### config.mk
export PLATFORM = asap7
export DESIGN_NAME = mem_port_arbiter
export DESIGN_NICKNAME = d
export VERILOG_FILES = /design/src/rtl/mem_port_arbiter.sv
export SDC_FILE = /design/constraint.sdc
export NUM_CORES = 1
export LEC_CHECK = 0
export ABC_AREA = 0
export CAP_MARGIN = 20
export CORE_ASPECT_RATIO = 1.2
export CORE_UTILIZATION = 65
export CORNER = BC
export CTS_BUF_LIST = BUFx16f_ASAP7_75t_R
export CTS_CLUSTER_SIZE = 16
export DETAILED_ROUTE_END_ITERATION = 6
export DONT_BUFFER_PORTS = 1
export GPL_TIMING_DRIVEN = 0
export PLACE_DENSITY_LB_ADDON = 0.3
export SYNTH_ARGS = -nofsm -noshare
export SYNTH_HDL_FRONTEND = slang
export SYNTH_SLANG_ARGS = --single-unit
### constraint.sdc
# times in ps, capacitances in fF
create_clock -name clk -period 333 [get_ports clk]
set_input_delay 16.65 -clock clk [delete_from_list [all_inputs] [get_ports clk]]
set_output_delay 16.65 -clock clk [all_outputs]
set_load 2 [all_outputs]
### src/rtl/mem_port_arbiter.sv
// Two-port arbiter in front of the single-port unified memory: port 0 is the CPU datapath,
// port 1 is the loader/DMA engine. One command in flight at a time, same latency for reads and writes.
module mem_port_arbiter #(
  parameter int AW         = 32,
  parameter int DW         = 32,
  parameter int MEM_LAT    = 1,
  parameter int FIXED_PRIO = 0
) (
  input  logic          clk,
  input  logic          rst,
  input  logic          req0_i,
  input  logic          we0_i,
  input  logic [AW-1:0] addr0_i,
  input  logic [DW-1:0] wdata0_i,
  output logic          done0_o,
  output logic [DW-1:0] rdata0_o,
  input  logic          req1_i,
  input  logic          we1_i,
  input  logic [AW-1:0] addr1_i,
  input  logic [DW-1:0] wdata1_i,
  output logic          done1_o,
  output logic [DW-1:0] rdata1_o,
  output logic          mem_en_o,
  output logic          mem_we_o,
  output logic [AW-1:0] mem_addr_o,
  output logic [DW-1:0] mem_wdata_o,
  input  logic [DW-1:0] mem_rdata_i,
  output logic          busy_o
);

  // Handshake: a requester raises reqN_i with we/addr/wdata and holds them until doneN_o.
  // The request is sampled only in IDLE; doneN_o is a one-cycle pulse. A request still
  // high during the done cycle is treated as a fresh request in the following IDLE cycle.

  localparam int CW = (MEM_LAT > 1) ? $clog2(MEM_LAT) : 1;

  typedef enum logic [1:0] {
    IDLE = 2'd0,
    CMD  = 2'd1,
    WAIT = 2'd2,
    DONE = 2'd3
  } state_t;

  state_t        state;
  logic          owner;
  logic          last_owner;
  logic          we_q;
  logic [AW-1:0] addr_q;
  logic [DW-1:0] wdata_q;
  logic [CW-1:0] cnt;
  logic [DW-1:0] rdata0_q;
  logic [DW-1:0] rdata1_q;
  logic          grant;

  // With contention, fixed priority favours the loader; otherwise the port not served last wins.
  always_comb begin
    grant = req1_i;
    if (req0_i && req1_i) begin
      grant = (FIXED_PRIO != 0) ? 1'b1 : ~last_owner;
    end
  end

  always_ff @(posedge clk) begin
    if (rst) begin
      state      <= IDLE;
      owner      <= 1'b0;
      last_owner <= 1'b1;
      we_q       <= 1'b0;
      addr_q     <= '0;
      wdata_q    <= '0;
      cnt        <= '0;
      rdata0_q   <= '0;
      rdata1_q   <= '0;
    end else begin
      case (state)
        IDLE: begin
          if (req0_i || req1_i) begin
            owner      <= grant;
            last_owner <= grant;
            we_q       <= grant ? we1_i    : we0_i;
            addr_q     <= grant ? addr1_i  : addr0_i;
            wdata_q    <= grant ? wdata1_i : wdata0_i;
            state      <= CMD;
          end
        end
        CMD: begin
          cnt   <= CW'(MEM_LAT - 1);
          state <= WAIT;
        end
        WAIT: begin
          if (cnt == '0) begin
            if (!we_q) begin
              if (owner) rdata1_q <= mem_rdata_i;
              else       rdata0_q <= mem_rdata_i;
            end
            state <= DONE;
          end else begin
            cnt <= cnt - 1'b1;
          end
        end
        DONE: begin
          state <= IDLE;
        end
        default: begin
          state <= IDLE;
        end
      endcase
    end
  end

  assign mem_en_o    = (state == CMD);
  assign mem_we_o    = (state == CMD) && we_q;
  assign mem_addr_o  = addr_q;
  assign mem_wdata_o = wdata_q;
  assign done0_o     = (state == DONE) && !owner;
  assign done1_o     = (state == DONE) && owner;
  assign rdata0_o    = rdata0_q;
  assign rdata1_o    = rdata1_q;
  assign busy_o      = (state != IDLE);

endmodule

Yosys cells after proc, flatten, opt, wreduce, memory -nomap -nowiden:

Index checks and enable logic that the tools add are counted.

* add/subtract/negate cells: 1
* equal/unequal tests: 5
* muxes and demuxes: 9
* bitwise gates (word level): 4
* reductions and logical operators: 13

Operator list (number)
* 2-to-1 mux 32 bit: 2
* one-hot mux 2 bit (4 select lines): 1
* AND reduction 4 bit: 2
* == test 2 bit, second input constant: 2
* logical AND 1 bit: 4
* 2-to-1 mux 2 bit: 2
* inequality test 2 bit, second input constant: 2
* inverter 1 bit: 4
* AND reduction 2 bit: 2
* nonzero test 2 bit: 2
* 2-to-1 mux 1 bit: 3
* == test 2 x 1 -> 1 bit, second input constant: 1
* zero test 2 bit: 1
* one-hot mux 1 bit (2 select lines): 1
* zero test 1 bit: 1
* logical OR 1 bit: 1
* subtractor 1 bit, second input constant: 1

* flip-flop bits (word level): 134
* input bits: 166
* output and inout port bits: 133
* logic and storage cells: 41

Longest topological paths before layout:

Gate-level depths: netlist of the first run.

* depth after elaboration: 3
* depth in mapped cells: 7
* mapped depth without buffers: 4

Worst setup path after synthesis of the first run:

OpenSTA, ideal clock, no wires.

* path type: register to register
* from: register state[0]
* to: register rdata1_q[10], in the netlist rdata1_o[10]
* library setup time: 15.2 ps
* arrival: 165.2 ps
* data required time: 317.8 ps
* slack: 152.6 ps
* cell stages (with the launch flop): 7
* buffers on the path: 2
* period minus slack after synthesis: 180.4 ps
* cell sequence: DFFHQNx1 > INVx1 > OR4x1 > BUFx3 > BUFx3 > NAND2x1 > OA211x2

* cells in the longest elaborated chain, start to end: 2

Ends and longest elaborated chain
* start: declaration: line 44 `state_t state;`
* start signal: assignment: line 65 `state <= IDLE;`
* start signal: assignment: line 83 `state <= CMD;`
* start signal: assignment: line 88 `state <= WAIT;`
* == test 2 bit: line 75 `case (state)`
* AND reduction 4 bit (no source line)
* end signal: assignment: line 93 `if (owner) rdata1_q <= mem_rdata_i;`
* end: declaration: line 52 `logic [DW-1:0] rdata1_q;`

No other way between the ends.
A chain may end at the register's enable or synchronous reset.

Worst setup path in the final report of the first run:

* from: register state[0]
* to: register rdata0_q[11], in the netlist rdata0_o[11]

* cells in the longest elaborated chain, start to end: 2

Ends and longest elaborated chain
* == test 2 bit: line 75
* AND reduction 4 bit (no source line)
* end signal: assignment: line 94 `else rdata0_q <= mem_rdata_i;`
* end: declaration: line 51 `logic [DW-1:0] rdata0_q;`

No other way between the ends.

==> impl_metrics.tcl, run 1 <==
set metrics [dict create \
    areaGrowthSynthToFinish_pct 32.1 \
    yosys-top-cells-area "DFFHQNx1, OA211x2, NAND2x1" \
    cts_sinks 133 \
    cts_tree "built" \
    start_util_pct 65.8 \
    synth.distinct_cells 17 \
    hold_end "mem_wdata_o[20]" \
    hold_viol_final 0 \
    place_area_um2 91.5 \
    drt_iter0_markers 146 \
    cts_max_level 4 \
    viasPerCell 7.16 \
    synthesis.nets 899 \
    drt_pass1_iterations 4 \
    multiInputGateArea_um2 39.5 \
    synth-simple-area-share_pct 20.3 \
    power_density_mw_per_mm2 17600 \
    yosys.area_share.xor_xnor_pct 0 \
    avgSynthCellArea_um2 0.121 \
    final_util_pct 86.9 \
    io_buffers 0 \
    hp-class "primary input to register" \
    peakVddDrop_uv 9810 \
    cp_common_cell "BUFx3" \
    arrival_ps 248 \
    synth_top_area_share_pct 43.7 \
    cts-buffers-inserted 17 \
    via_count 7801 \
    grt_start_max_net_pins 17 \
    regArea_um2 38.8 \
    reg2reg_to "rdata0_o[11]" \
    gp_congestion 0.601 \
    period_needed_ps 213 \
    fin_skew_ps 3.94 \
    cts.path.max_buffers 2 \
    cp-end-kind "register" \
    required_ps 368 \
    synthMostInstantiatedCell "INVx1" \
    die_area_um2 188 \
    io-pin-count 299 \
    grt.overflow.total 0 \
    power_leakage_nw 75.2 \
    drive_gt1_share_pct 52.1 \
    rr_worst_depth 7 \
    syn-instance-count 733 \
    worstPathMaxFanout 10 \
    routed_wirelength_um 2550 \
    report.final.slew_viol_count 0 \
    r2r_start "state[0]" \
    cp_slowest_cell "DFFHQNx1" \
    synth_comb_area_leader "compound AO/OA/AOI/OAI gates" \
    grt_usage_pct 15.3 \
    clkTransAtPathRegs_ps 11 \
    synth-compound-area-share_pct 24.1 \
    ys_ff_latch 133 \
    fin_setup_tns_ps 0 \
    die_x_um 12.7 \
    slew_headroom_pct 88.1 \
    synth_ff_type "DFFHQNx1" \
    min_from "wdata0_i[20]" \
    min_path_cells 3 \
    path_cells "INVx1, OR4x1, BUFx3, BUFx3, NAND2x1, OA211x2, BUFx2" \
    grt_pass1_wl_um 3670 \
    n_fill_cell 441 \
    crit_type "register to register" \
    total_power_mw 2.06 \
    period_share_pct 64.0 \
    startpoint_type "register" \
    core-area_um2 135 \
    yosysTopAreaCell "DFFHQNx1" \
    maxCapViolCount 0 \
    rsz0062_at_grt "false" \
    wl_per_cell_um 2.34 \
    fp-row-count 47 \
    ys_seq_area_share_pct 43.7 \
    max_clock_freq_ghz 4.69 \
    post-cts-setup-buffers 0 \
    hpwlAfterDp_um 1610 \
    worst_pin_slew_ps 38.1 \
    grt_pass1_vias 7387 \
    antenna_left 0 \
    post-route-cell-area_um2 117 \
    drcViolationCount 0 \
    diodes 0 \
    synth_fa_ha_area_share_pct 0 \
    clk_latency_ps 46 \
    status "finished, final reports clean" \
    reg2reg_slack_ps 120 \
    cp_slowest_stage_delay_ps 50 \
    syn_area_um2 88.8 \
    ctsRootBufferMaster "BUFx16f" \
    fp.dieH_um 14.8 \
    finalSetupViolCount 0 \
    yosysWarnings 1 \
    nNetsFinal 1149 \
    ys_async_sr_fraction_pct 0 \
    synth_top_cells_by_count "INVx1, DFFHQNx1, NAND2x1" \
]
## layout by cell type, fill, tap and decap left out
master / synthesis / final
INVx3: 0 / 1
AO21x1: 65 / 65
BUFx3: 16 / 16
INVx5: 0 / 1
AO221x1: 1 / 1
BUFx16f: 0 / 21
BUFx2: 39 / 270
OR3x1: 2 / 2
DFFHQNx1: 133 / 133
NAND2x1: 130 / 130
AND2x4: 1 / 1
AND3x1: 3 / 3
OA211x2: 129 / 129
CKINVDCx5p33: 0 / 3
INVx1: 138 / 138
AO32x1: 1 / 1
INVx2: 0 / 2
OR4x1: 2 / 2
OAI21x1: 2 / 2
BUFx6f: 2 / 2
AND2x2: 67 / 67
OA21x2: 2 / 2
INVx6: 0 / 2
CKINVDCx6p67: 0 / 2
## metrics by stage
step,hold WS (ps),std cells,setup WS [ps]
final,3.91,1090,120
after global routing,1.49,1090,116
after CTS,-8.38,1033,127
after detailed placement,21.8,827,138
after global placement,21.4,827,140
after floorplan,21.1,733,153
## registers in the layout (all words and copies together) (netlist names)
register / count
last_owner: 1
we_q: 1
rdata0_o: 32
state: 2
rdata1_o: 32
mem_addr_o: 32
owner: 1
mem_wdata_o: 32
## cells by family (layout without fill, tap and decap cells)
family                 Yosys count  after routing
AO/OA/AOI/OAI                  200            200
buffers and inverters          195            458
flip-flops                     133            133
AND/OR/NAND/NOR                205            205
## worst max path at each step
stage                   from      endpoint
global route        state[0]  rdata0_o[14]
global placement    state[0]  rdata1_o[22]
detailed placement  state[0]  rdata0_o[15]
floorplan           state[0]  rdata1_o[10]
CTS                 state[0]  rdata0_o[13]
finish              state[0]  rdata0_o[11]
## power breakdown
part           internal [mW]  total [mW]  switching [mW]
logic                  0.212       0.407           0.195
clock network          0.598       0.929           0.331
registers              0.685       0.726          0.0406
total                   1.50        2.06           0.567
## critical path, delay by kind of cell, from the launching register on
kind,cells,cell delay (ps)
buf+inv,4,81
flops,1,50
simple gates,2,44
compound gates,1,21
## area by class of cell
type / instances / area share, %
inverters: 138 / 5.15
clock buffers: 21 / 5.74
plain buffers: 57 / 3.87
flip-flops and latches: 133 / 33.1
multi-input cells: 405 / 33.6
well taps: 94 / 2.34
clock inverters: 11 / 1.86
repair buffers: 231 / 14.4
## what timing repair did
action	in CTS	in global routing
gates resized for setup	0	0
hold buffers	174	57
hold endpoints to repair	131	29
## layer usage
metal | up-vias | GRT usage (%) | wire length [µm]
M1 | 2857 | - | -
M2 | 3965 | 29.1 | 746
M3 | 778 | 31.6 | 1250
M4 | 198 | 7.49 | 349
M5 | 3 | 6.80 | 196
M6 | 0 | 0 | 1
M7 | - | 0 | 0
(Power assumes the default switching activity.)
==> inputs of run 2 (changes only) <==
--- a/config.mk
+++ b/config.mk
@@ -8,7 +8,7 @@
 export ABC_AREA = 0
 export CAP_MARGIN = 20
 export CORE_ASPECT_RATIO = 1.2
-export CORE_UTILIZATION = 65
+export CORE_UTILIZATION = 57
 export CORNER = BC
 export CTS_BUF_LIST = BUFx16f_ASAP7_75t_R
 export CTS_CLUSTER_SIZE = 16
==> constraint.sdc (replaced) <==
# times in ps, capacitances in fF
create_clock -name clk -period 188 [get_ports clk]
set_input_delay 9.4 -clock clk [delete_from_list [all_inputs] [get_ports clk]]
set_output_delay 9.4 -clock clk [all_outputs]
set_load 2 [all_outputs]
==> run 2 against run 1 <==
Net effect:
- non-clock buffer count grew 132
- global-route usage down 1.7 points
- cell count increased by 13%
- sequential cell count unchanged
- die area is 12% higher
- clock skew grew 2.1 ps
- clock power up 64%
- sequential power increased by 78%
- fmax grew 14%
- hold slack got worse by 0.53 ps
- total power rose by 75%
- design area increased by 7.7%
- critical endpoint is now mem_wdata_o[7]
- largest power group unchanged
==> impl_metrics.tcl, run 2 (synthesis results as in run 1) <==
set metrics [dict create \
    routed_wirelength_um 2840 \
    start_util_pct 58.0 \
    antenna_left 0 \
    peakVddDrop_uv 11100 \
    worst_pin_slew_ps 40.0 \
    period_share_pct 99.4 \
    cell_internal_pwr_mw 2.61 \
    crit_type "register to register" \
    cts_sinks 133 \
    io-pin-count 299 \
    cp_common_cell "BUFx2" \
    cts.path.max_buffers 2 \
    required_ps 222 \
    power_density_mw_per_mm2 28600 \
    hold_viol_final 0 \
    power_leakage_nw 80.5 \
    total_power_mw 3.62 \
    grt_usage_pct 13.7 \
    die_area_um2 210 \
    m2_usage_pct 25.3 \
    cts_max_level 4 \
    fin_skew_ps 6.01 \
    pwr-share-comb_pct 22.3 \
    ctsRootBufferMaster "BUFx16f" \
    path_cells "OA21x2, BUFx2, BUFx2, AO21x1, BUFx2, OA211x2" \
    grt_pass1_wl_um 3640 \
    drcViolationCount 0 \
    viasPerCell 6.97 \
    gp_congestion 0.584 \
    fp.dieH_um 15.7 \
    nNetsFinal 1281 \
    wl_per_cell_um 2.31 \
    io_buffers 0 \
    p_sw_share_pct 27.9 \
    status "finished, final reports clean" \
    core-area_um2 153 \
    cp_top_family "buffers and inverters" \
    clkPwrFrac_pct 42.1 \
    worstPathMaxFanout 10 \
    hp-class "primary input to register" \
    mostFrequentLayoutCells "BUFx2, INVx1, DFFHQNx1, NAND2x1, OA211x2" \
    dp_worst_setup_slack_ps -8.92 \
    grt.overflow.total 0 \
    cts-buffers-inserted 17 \
    path_buf_inv 3 \
    dp.cells 833 \
    cp_slowest_stage_delay_ps 45 \
    fp-row-count 50 \
    drt_iter0_markers 163 \
    grt_use_m4_pct 7.91 \
    startpoint_type "register" \
    report.final.slew_viol_count 0 \
    cts_tree "built" \
    grt_start_max_net_pins 17 \
    final_util_pct 82.5 \
    fin_setup_tns_ps 0 \
    drive_gt1_share_pct 57.8 \
    busiest_layer "M3" \
    grt_pass1_vias 7272 \
    arrival_ps 221 \
    maxCapViolCount 0 \
    setup_ws_ps 1.22 \
    p_sw_mw 1.01 \
    clkTransAtPathRegs_ps 9 \
    drt_pass1_iterations 4 \
    hpwlAfterDp_um 1670 \
    final_common_cell "BUFx2" \
    via_count 8555 \
    diodes 0 \
    finalSetupViolCount 0 \
    clk_latency_ps 47 \
    slew_headroom_pct 87.5 \
    use_m3_pct 28.2 \
    period_needed_ps 187 \
    max_clock_freq_ghz 5.35 \
    areaGrowthSynthToFinish_pct 42.2 \
    fin_cells 1228 \
    p_seq_share_pct 35.6 \
    cp_slowest_cell "DFFHQNx1" \
    die_x_um 13.4 \
    cp-end-kind "register" \
]
-- run 2: repair_timing --
action | in CTS | in global routing
gates resized for setup | 8 | 9
hold endpoints to repair | 132 | 67
hold buffers | 174 | 188
setup buffers | 0 | 1
setup endpoints to repair | 56 | 53
-- run 2: layout make-up --
type	count	area, µm²
clock buffers	19	6.09
fillers	470	26.8
repair buffers	363	26.5
multi-input cells	405	39.5
inverters	138	6.05
clock inverters	13	1.55
well taps	100	2.92
plain buffers	57	4.97
flip-flops and latches	133	38.8
-- run 2: worst paths after layout --
path	to	startpoint	slack, ps	cells past startpoint
max	mem_wdata_o[7]	last_owner	1	6
min	last_owner	rst	3	4
max reg2reg	mem_wdata_o[7]	last_owner	1	6
min reg2reg	last_owner	last_owner	56	2
-- run 2: power groups by stage --
stage | Sequential [mW] | Combinational [mW] | Clock, mW
after CTS | 1.29 | 0.653 | 1.52
after floorplan | 1.30 | 0.504 | 0
after global placement | 1.31 | 0.551 | 0
after global routing | 1.29 | 0.831 | 1.56
after detailed placement | 1.31 | 0.557 | 0
final | 1.29 | 0.806 | 1.52
-- run 2: worst register-to-register path, stage by stage, from the launching register on --
cell and delay [ps]:
DFFHQNx1 45, OA21x2 25, BUFx2 25, BUFx2 29, AO21x1 19, BUFx2 13
OA211x2 18
-- run 2: metal layers --
layer  vias to the layer above  routed length, µm
M1                        3121                  -
M3                         933               1470
M7                           -                  0
M5                           0                192
M2                        4283                780
M4                         218                399
M6                           0                  0
-- run 2: metrics by stage --
stage | cell area [µm²] | hold WS (ps)
after floorplan | 88.8 | 13.9
after global placement | 91.7 | 14.2
after detailed placement | 91.7 | 14.7
after CTS | 112 | -23.4
after global routing | 126 | 1.17
final | 126 | 3.38
==> inputs of run 3 (changes only) <==
--- a/config.mk
+++ b/config.mk
@@ -5,10 +5,10 @@
 export SDC_FILE = /design/constraint.sdc
 export NUM_CORES = 1
 export LEC_CHECK = 0
-export ABC_AREA = 0
+export ABC_AREA = 1
 export CAP_MARGIN = 20
 export CORE_ASPECT_RATIO = 1.2
-export CORE_UTILIZATION = 57
+export CORE_UTILIZATION = 58
 export CORNER = BC
 export CTS_BUF_LIST = BUFx16f_ASAP7_75t_R
 export CTS_CLUSTER_SIZE = 16
==> run 3 against run 2 <==
Net effect:
- register-to-register slack about the same
- cell count increased by 29%
- the flow now finishes with violations (negative hold slack)
- clock skew decreased by 0.84 ps
- worst setup slack improved by 1.5 ps
- fmax increased by 0.79%
- routed wire length increased by 28%
- largest power group unchanged
- critical path depth increased by 1
==> impl_metrics.tcl, run 3 <==
set metrics [dict create \
    status "finished with violations" \
    violations "negative hold slack" \
    maxCapViolCount 0 \
    synth_ff_type "DFFHQNx1" \
    via_count 10600 \
    syn_area_um2 115 \
    worstPathMaxFanout 10 \
    multiInputGateArea_um2 61.6 \
    core-area_um2 194 \
    areaGrowthSynthToFinish_pct 40.2 \
    yosysWarnings 1 \
    power_density_mw_per_mm2 23400 \
    fp-row-count 56 \
    drt_iter0_markers 197 \
    p_sw_share_pct 32.1 \
    dr_wl_m3_um 1880 \
    max_clock_freq_ghz 5.40 \
    cp_slowest_stage_delay_ps 52 \
    p_seq_share_pct 32.4 \
    clk_latency_ps 48 \
    report.final.slew_viol_count 0 \
    ys_ff_latch 133 \
    io-pin-count 299 \
    cts_sinks 133 \
    die_area_um2 260 \
    period_needed_ps 185 \
    worst_pin_slew_ps 57.3 \
    routed_wirelength_um 3650 \
    yosysTopAreaCell "DFFHQNx1" \
    arrival_ps 219 \
    final_util_pct 83.3 \
    drive_gt1_share_pct 41.0 \
    drt_pass1_iterations 4 \
    synthesis.nets 1117 \
    nNetsFinal 1621 \
    startpoint_type "register" \
    synth_comb_area_leader "compound AO/OA/AOI/OAI gates" \
    yosys.area_share.xor_xnor_pct 0 \
    cts_tree "built" \
    io_buffers 0 \
    avgSynthCellArea_um2 0.121 \
    ys_seq_area_share_pct 33.6 \
    die_x_um 14.9 \
    grt_usage_pct 13.0 \
    gp_congestion 0.580 \
    cp-end-kind "register" \
    synth_fa_ha_area_share_pct 0 \
    clkPwrFrac_pct 40.8 \
    required_ps 222 \
    place_area_um2 119 \
    cts-buffers-inserted 17 \
    grt_start_max_net_pins 17 \
    synth_top_area_share_pct 33.6 \
    syn-instance-count 951 \
    fp.dieH_um 17.5 \
    hpwlAfterDp_um 1970 \
    whs_ps -0.869 \
    cp_slowest_cell "DFFHQNx2" \
    ctsRootBufferMaster "BUFx16f" \
    wl_m2_um 1010 \
    hp-class "primary input to register" \
    synth.distinct_cells 17 \
    ys_async_sr_fraction_pct 0 \
    mostFrequentLayoutCells "BUFx2, INVx1, AOI21x1, DFFHQNx1, OAI21x1" \
    fin_skew_ps 5.17 \
    grt_pass1_vias 8667 \
    p_sw_mw 1.22 \
    slew_headroom_pct 82.1 \
    clkTransAtPathRegs_ps 10 \
    cts.path.max_buffers 2 \
    cp_common_cell "BUFx6f" \
    synth_top_cells_by_count "INVx1, AOI21x1, DFFHQNx1" \
    viasPerCell 6.74 \
    synth-compound-area-share_pct 33.0 \
    synthMostInstantiatedCell "INVx1" \
    crit_type "register to register" \
    final_common_cell "BUFx2" \
    grt_pass1_wl_um 4350 \
    diodes 0 \
    start_util_pct 59.4 \
    cp_top_family "simple AND/OR/NAND/NOR gates" \
    grt.overflow.total 0 \
    finalSetupViolCount 0 \
    synth-simple-area-share_pct 20.3 \
    cts_max_level 4 \
    wl_per_cell_um 2.31 \
    regArea_um2 38.8 \
    path_buf_inv 3 \
    cell_internal_pwr_mw 2.57 \
    dr_wl_m4_um 477 \
    path_cells "NAND2x2, NOR2x2, INVx2, BUFx6f, BUFx6f, NOR2x1, AOI21x1" \
    drcViolationCount 0 \
    yosys-top-cells-area "DFFHQNx1, AOI21x1, OAI21x1" \
    pwr-share-comb_pct 26.8 \
    fin_setup_tns_ps 0 \
    power_leakage_nw 97.0 \
    hold_viol_final 6 \
    total_power_mw 3.79 \
    antenna_left 0 \
    post-route-cell-area_um2 162 \
    peakVddDrop_uv 10300 \
    n_fill_cell 651 \
    period_share_pct 98.6 \
]
-- run 3: cell count changes in the layout (fill, tap and decap cells not counted), sizes merged, moves of 2 or more --
cell / delta
NOR2: +71
AOI21: +196
OR4: -2
OA211: -129
OR3: -2
NAND2: -57
OAI21: +127
NAND3: +65
CKINVDC: -2
INV: +62
AND2: -67
OA21: -2
BUF: +146
AO21: -65
-- run 3: worst min-delay path, stage by stage --
cell	delay (ps)
BUFx2	11
INVx1	5
BUFx2	12
AOI21x1	6
NOR2x1	7
AOI21x1	7
-- run 3: kinds of logic (layout without fill, tap and decap cells) --
group / after synthesis / count (layout)
compound gates: 326 / 326
buf+inv: 280 / 796
simple gates: 212 / 212
flops: 133 / 133
-- run 3: what timing repair did --
| item | 4_1_cts | 5_1_grt |
|---|---|---|
| hold buffers | 221 | 264 |
| hold endpoints to repair | 130 | 101 |
| gates resized for setup | 4 | 14 |
| setup buffers | 0 | 0 |
| endpoints found under the setup margin | 2 | 87 |
-- run 3: layout make-up --
cell class / instances / share of cell area, %
multi-input cells: 538 / 38.1
flip-flops and latches: 133 / 24.0
repair buffers: 485 / 21.8
inverters: 200 / 5.41
plain buffers: 80 / 4.19
clock buffers: 20 / 3.96
well taps: 112 / 2.02
clock inverters: 11 / 0.523
-- run 3: metrics by stage --
step / worst slack (ps) / instances
final: 2.69 / 1579
after global routing: -2.55 / 1579
after CTS: 1.02 / 1315
after detailed placement: 1.56 / 1063
after global placement: 2.48 / 1063
after floorplan: 19.0 / 951
-- run 3: per-layer routing --
| metal | track usage (%) | vias up | share of wire (%) |
|---|---|---|---|
| M7 | 0 | - | 0 |
| M1 | - | 3984 | - |
| M4 | 7.23 | 259 | 13 |
| M3 | 26.4 | 992 | 51 |
| M6 | 0 | 0 | 0 |
| M2 | 24.7 | 5404 | 28 |
| M5 | 5.44 | 2 | 7.8 |
-- run 3: worst paths after layout --
kind,from,to,slack [ps],cells after the start
max,state[1],mem_addr_o[24],3,7
min,addr0_i[26],mem_addr_o[26],-0.9,6
max reg2reg,state[1],mem_addr_o[24],3,7
min reg2reg,last_owner,last_owner,49,3
-- run 3: power groups by stage --
stage | logic (mW) | clock network, mW | registers (mW)
2_1_floorplan | 0.661 | 0 | 1.25
3_3_place_gp | 0.726 | 0 | 1.25
3_5_place_dp | 0.730 | 0 | 1.25
4_1_cts | 0.845 | 1.54 | 1.22
5_1_grt | 1.04 | 1.58 | 1.23
6_report | 1.01 | 1.55 | 1.23
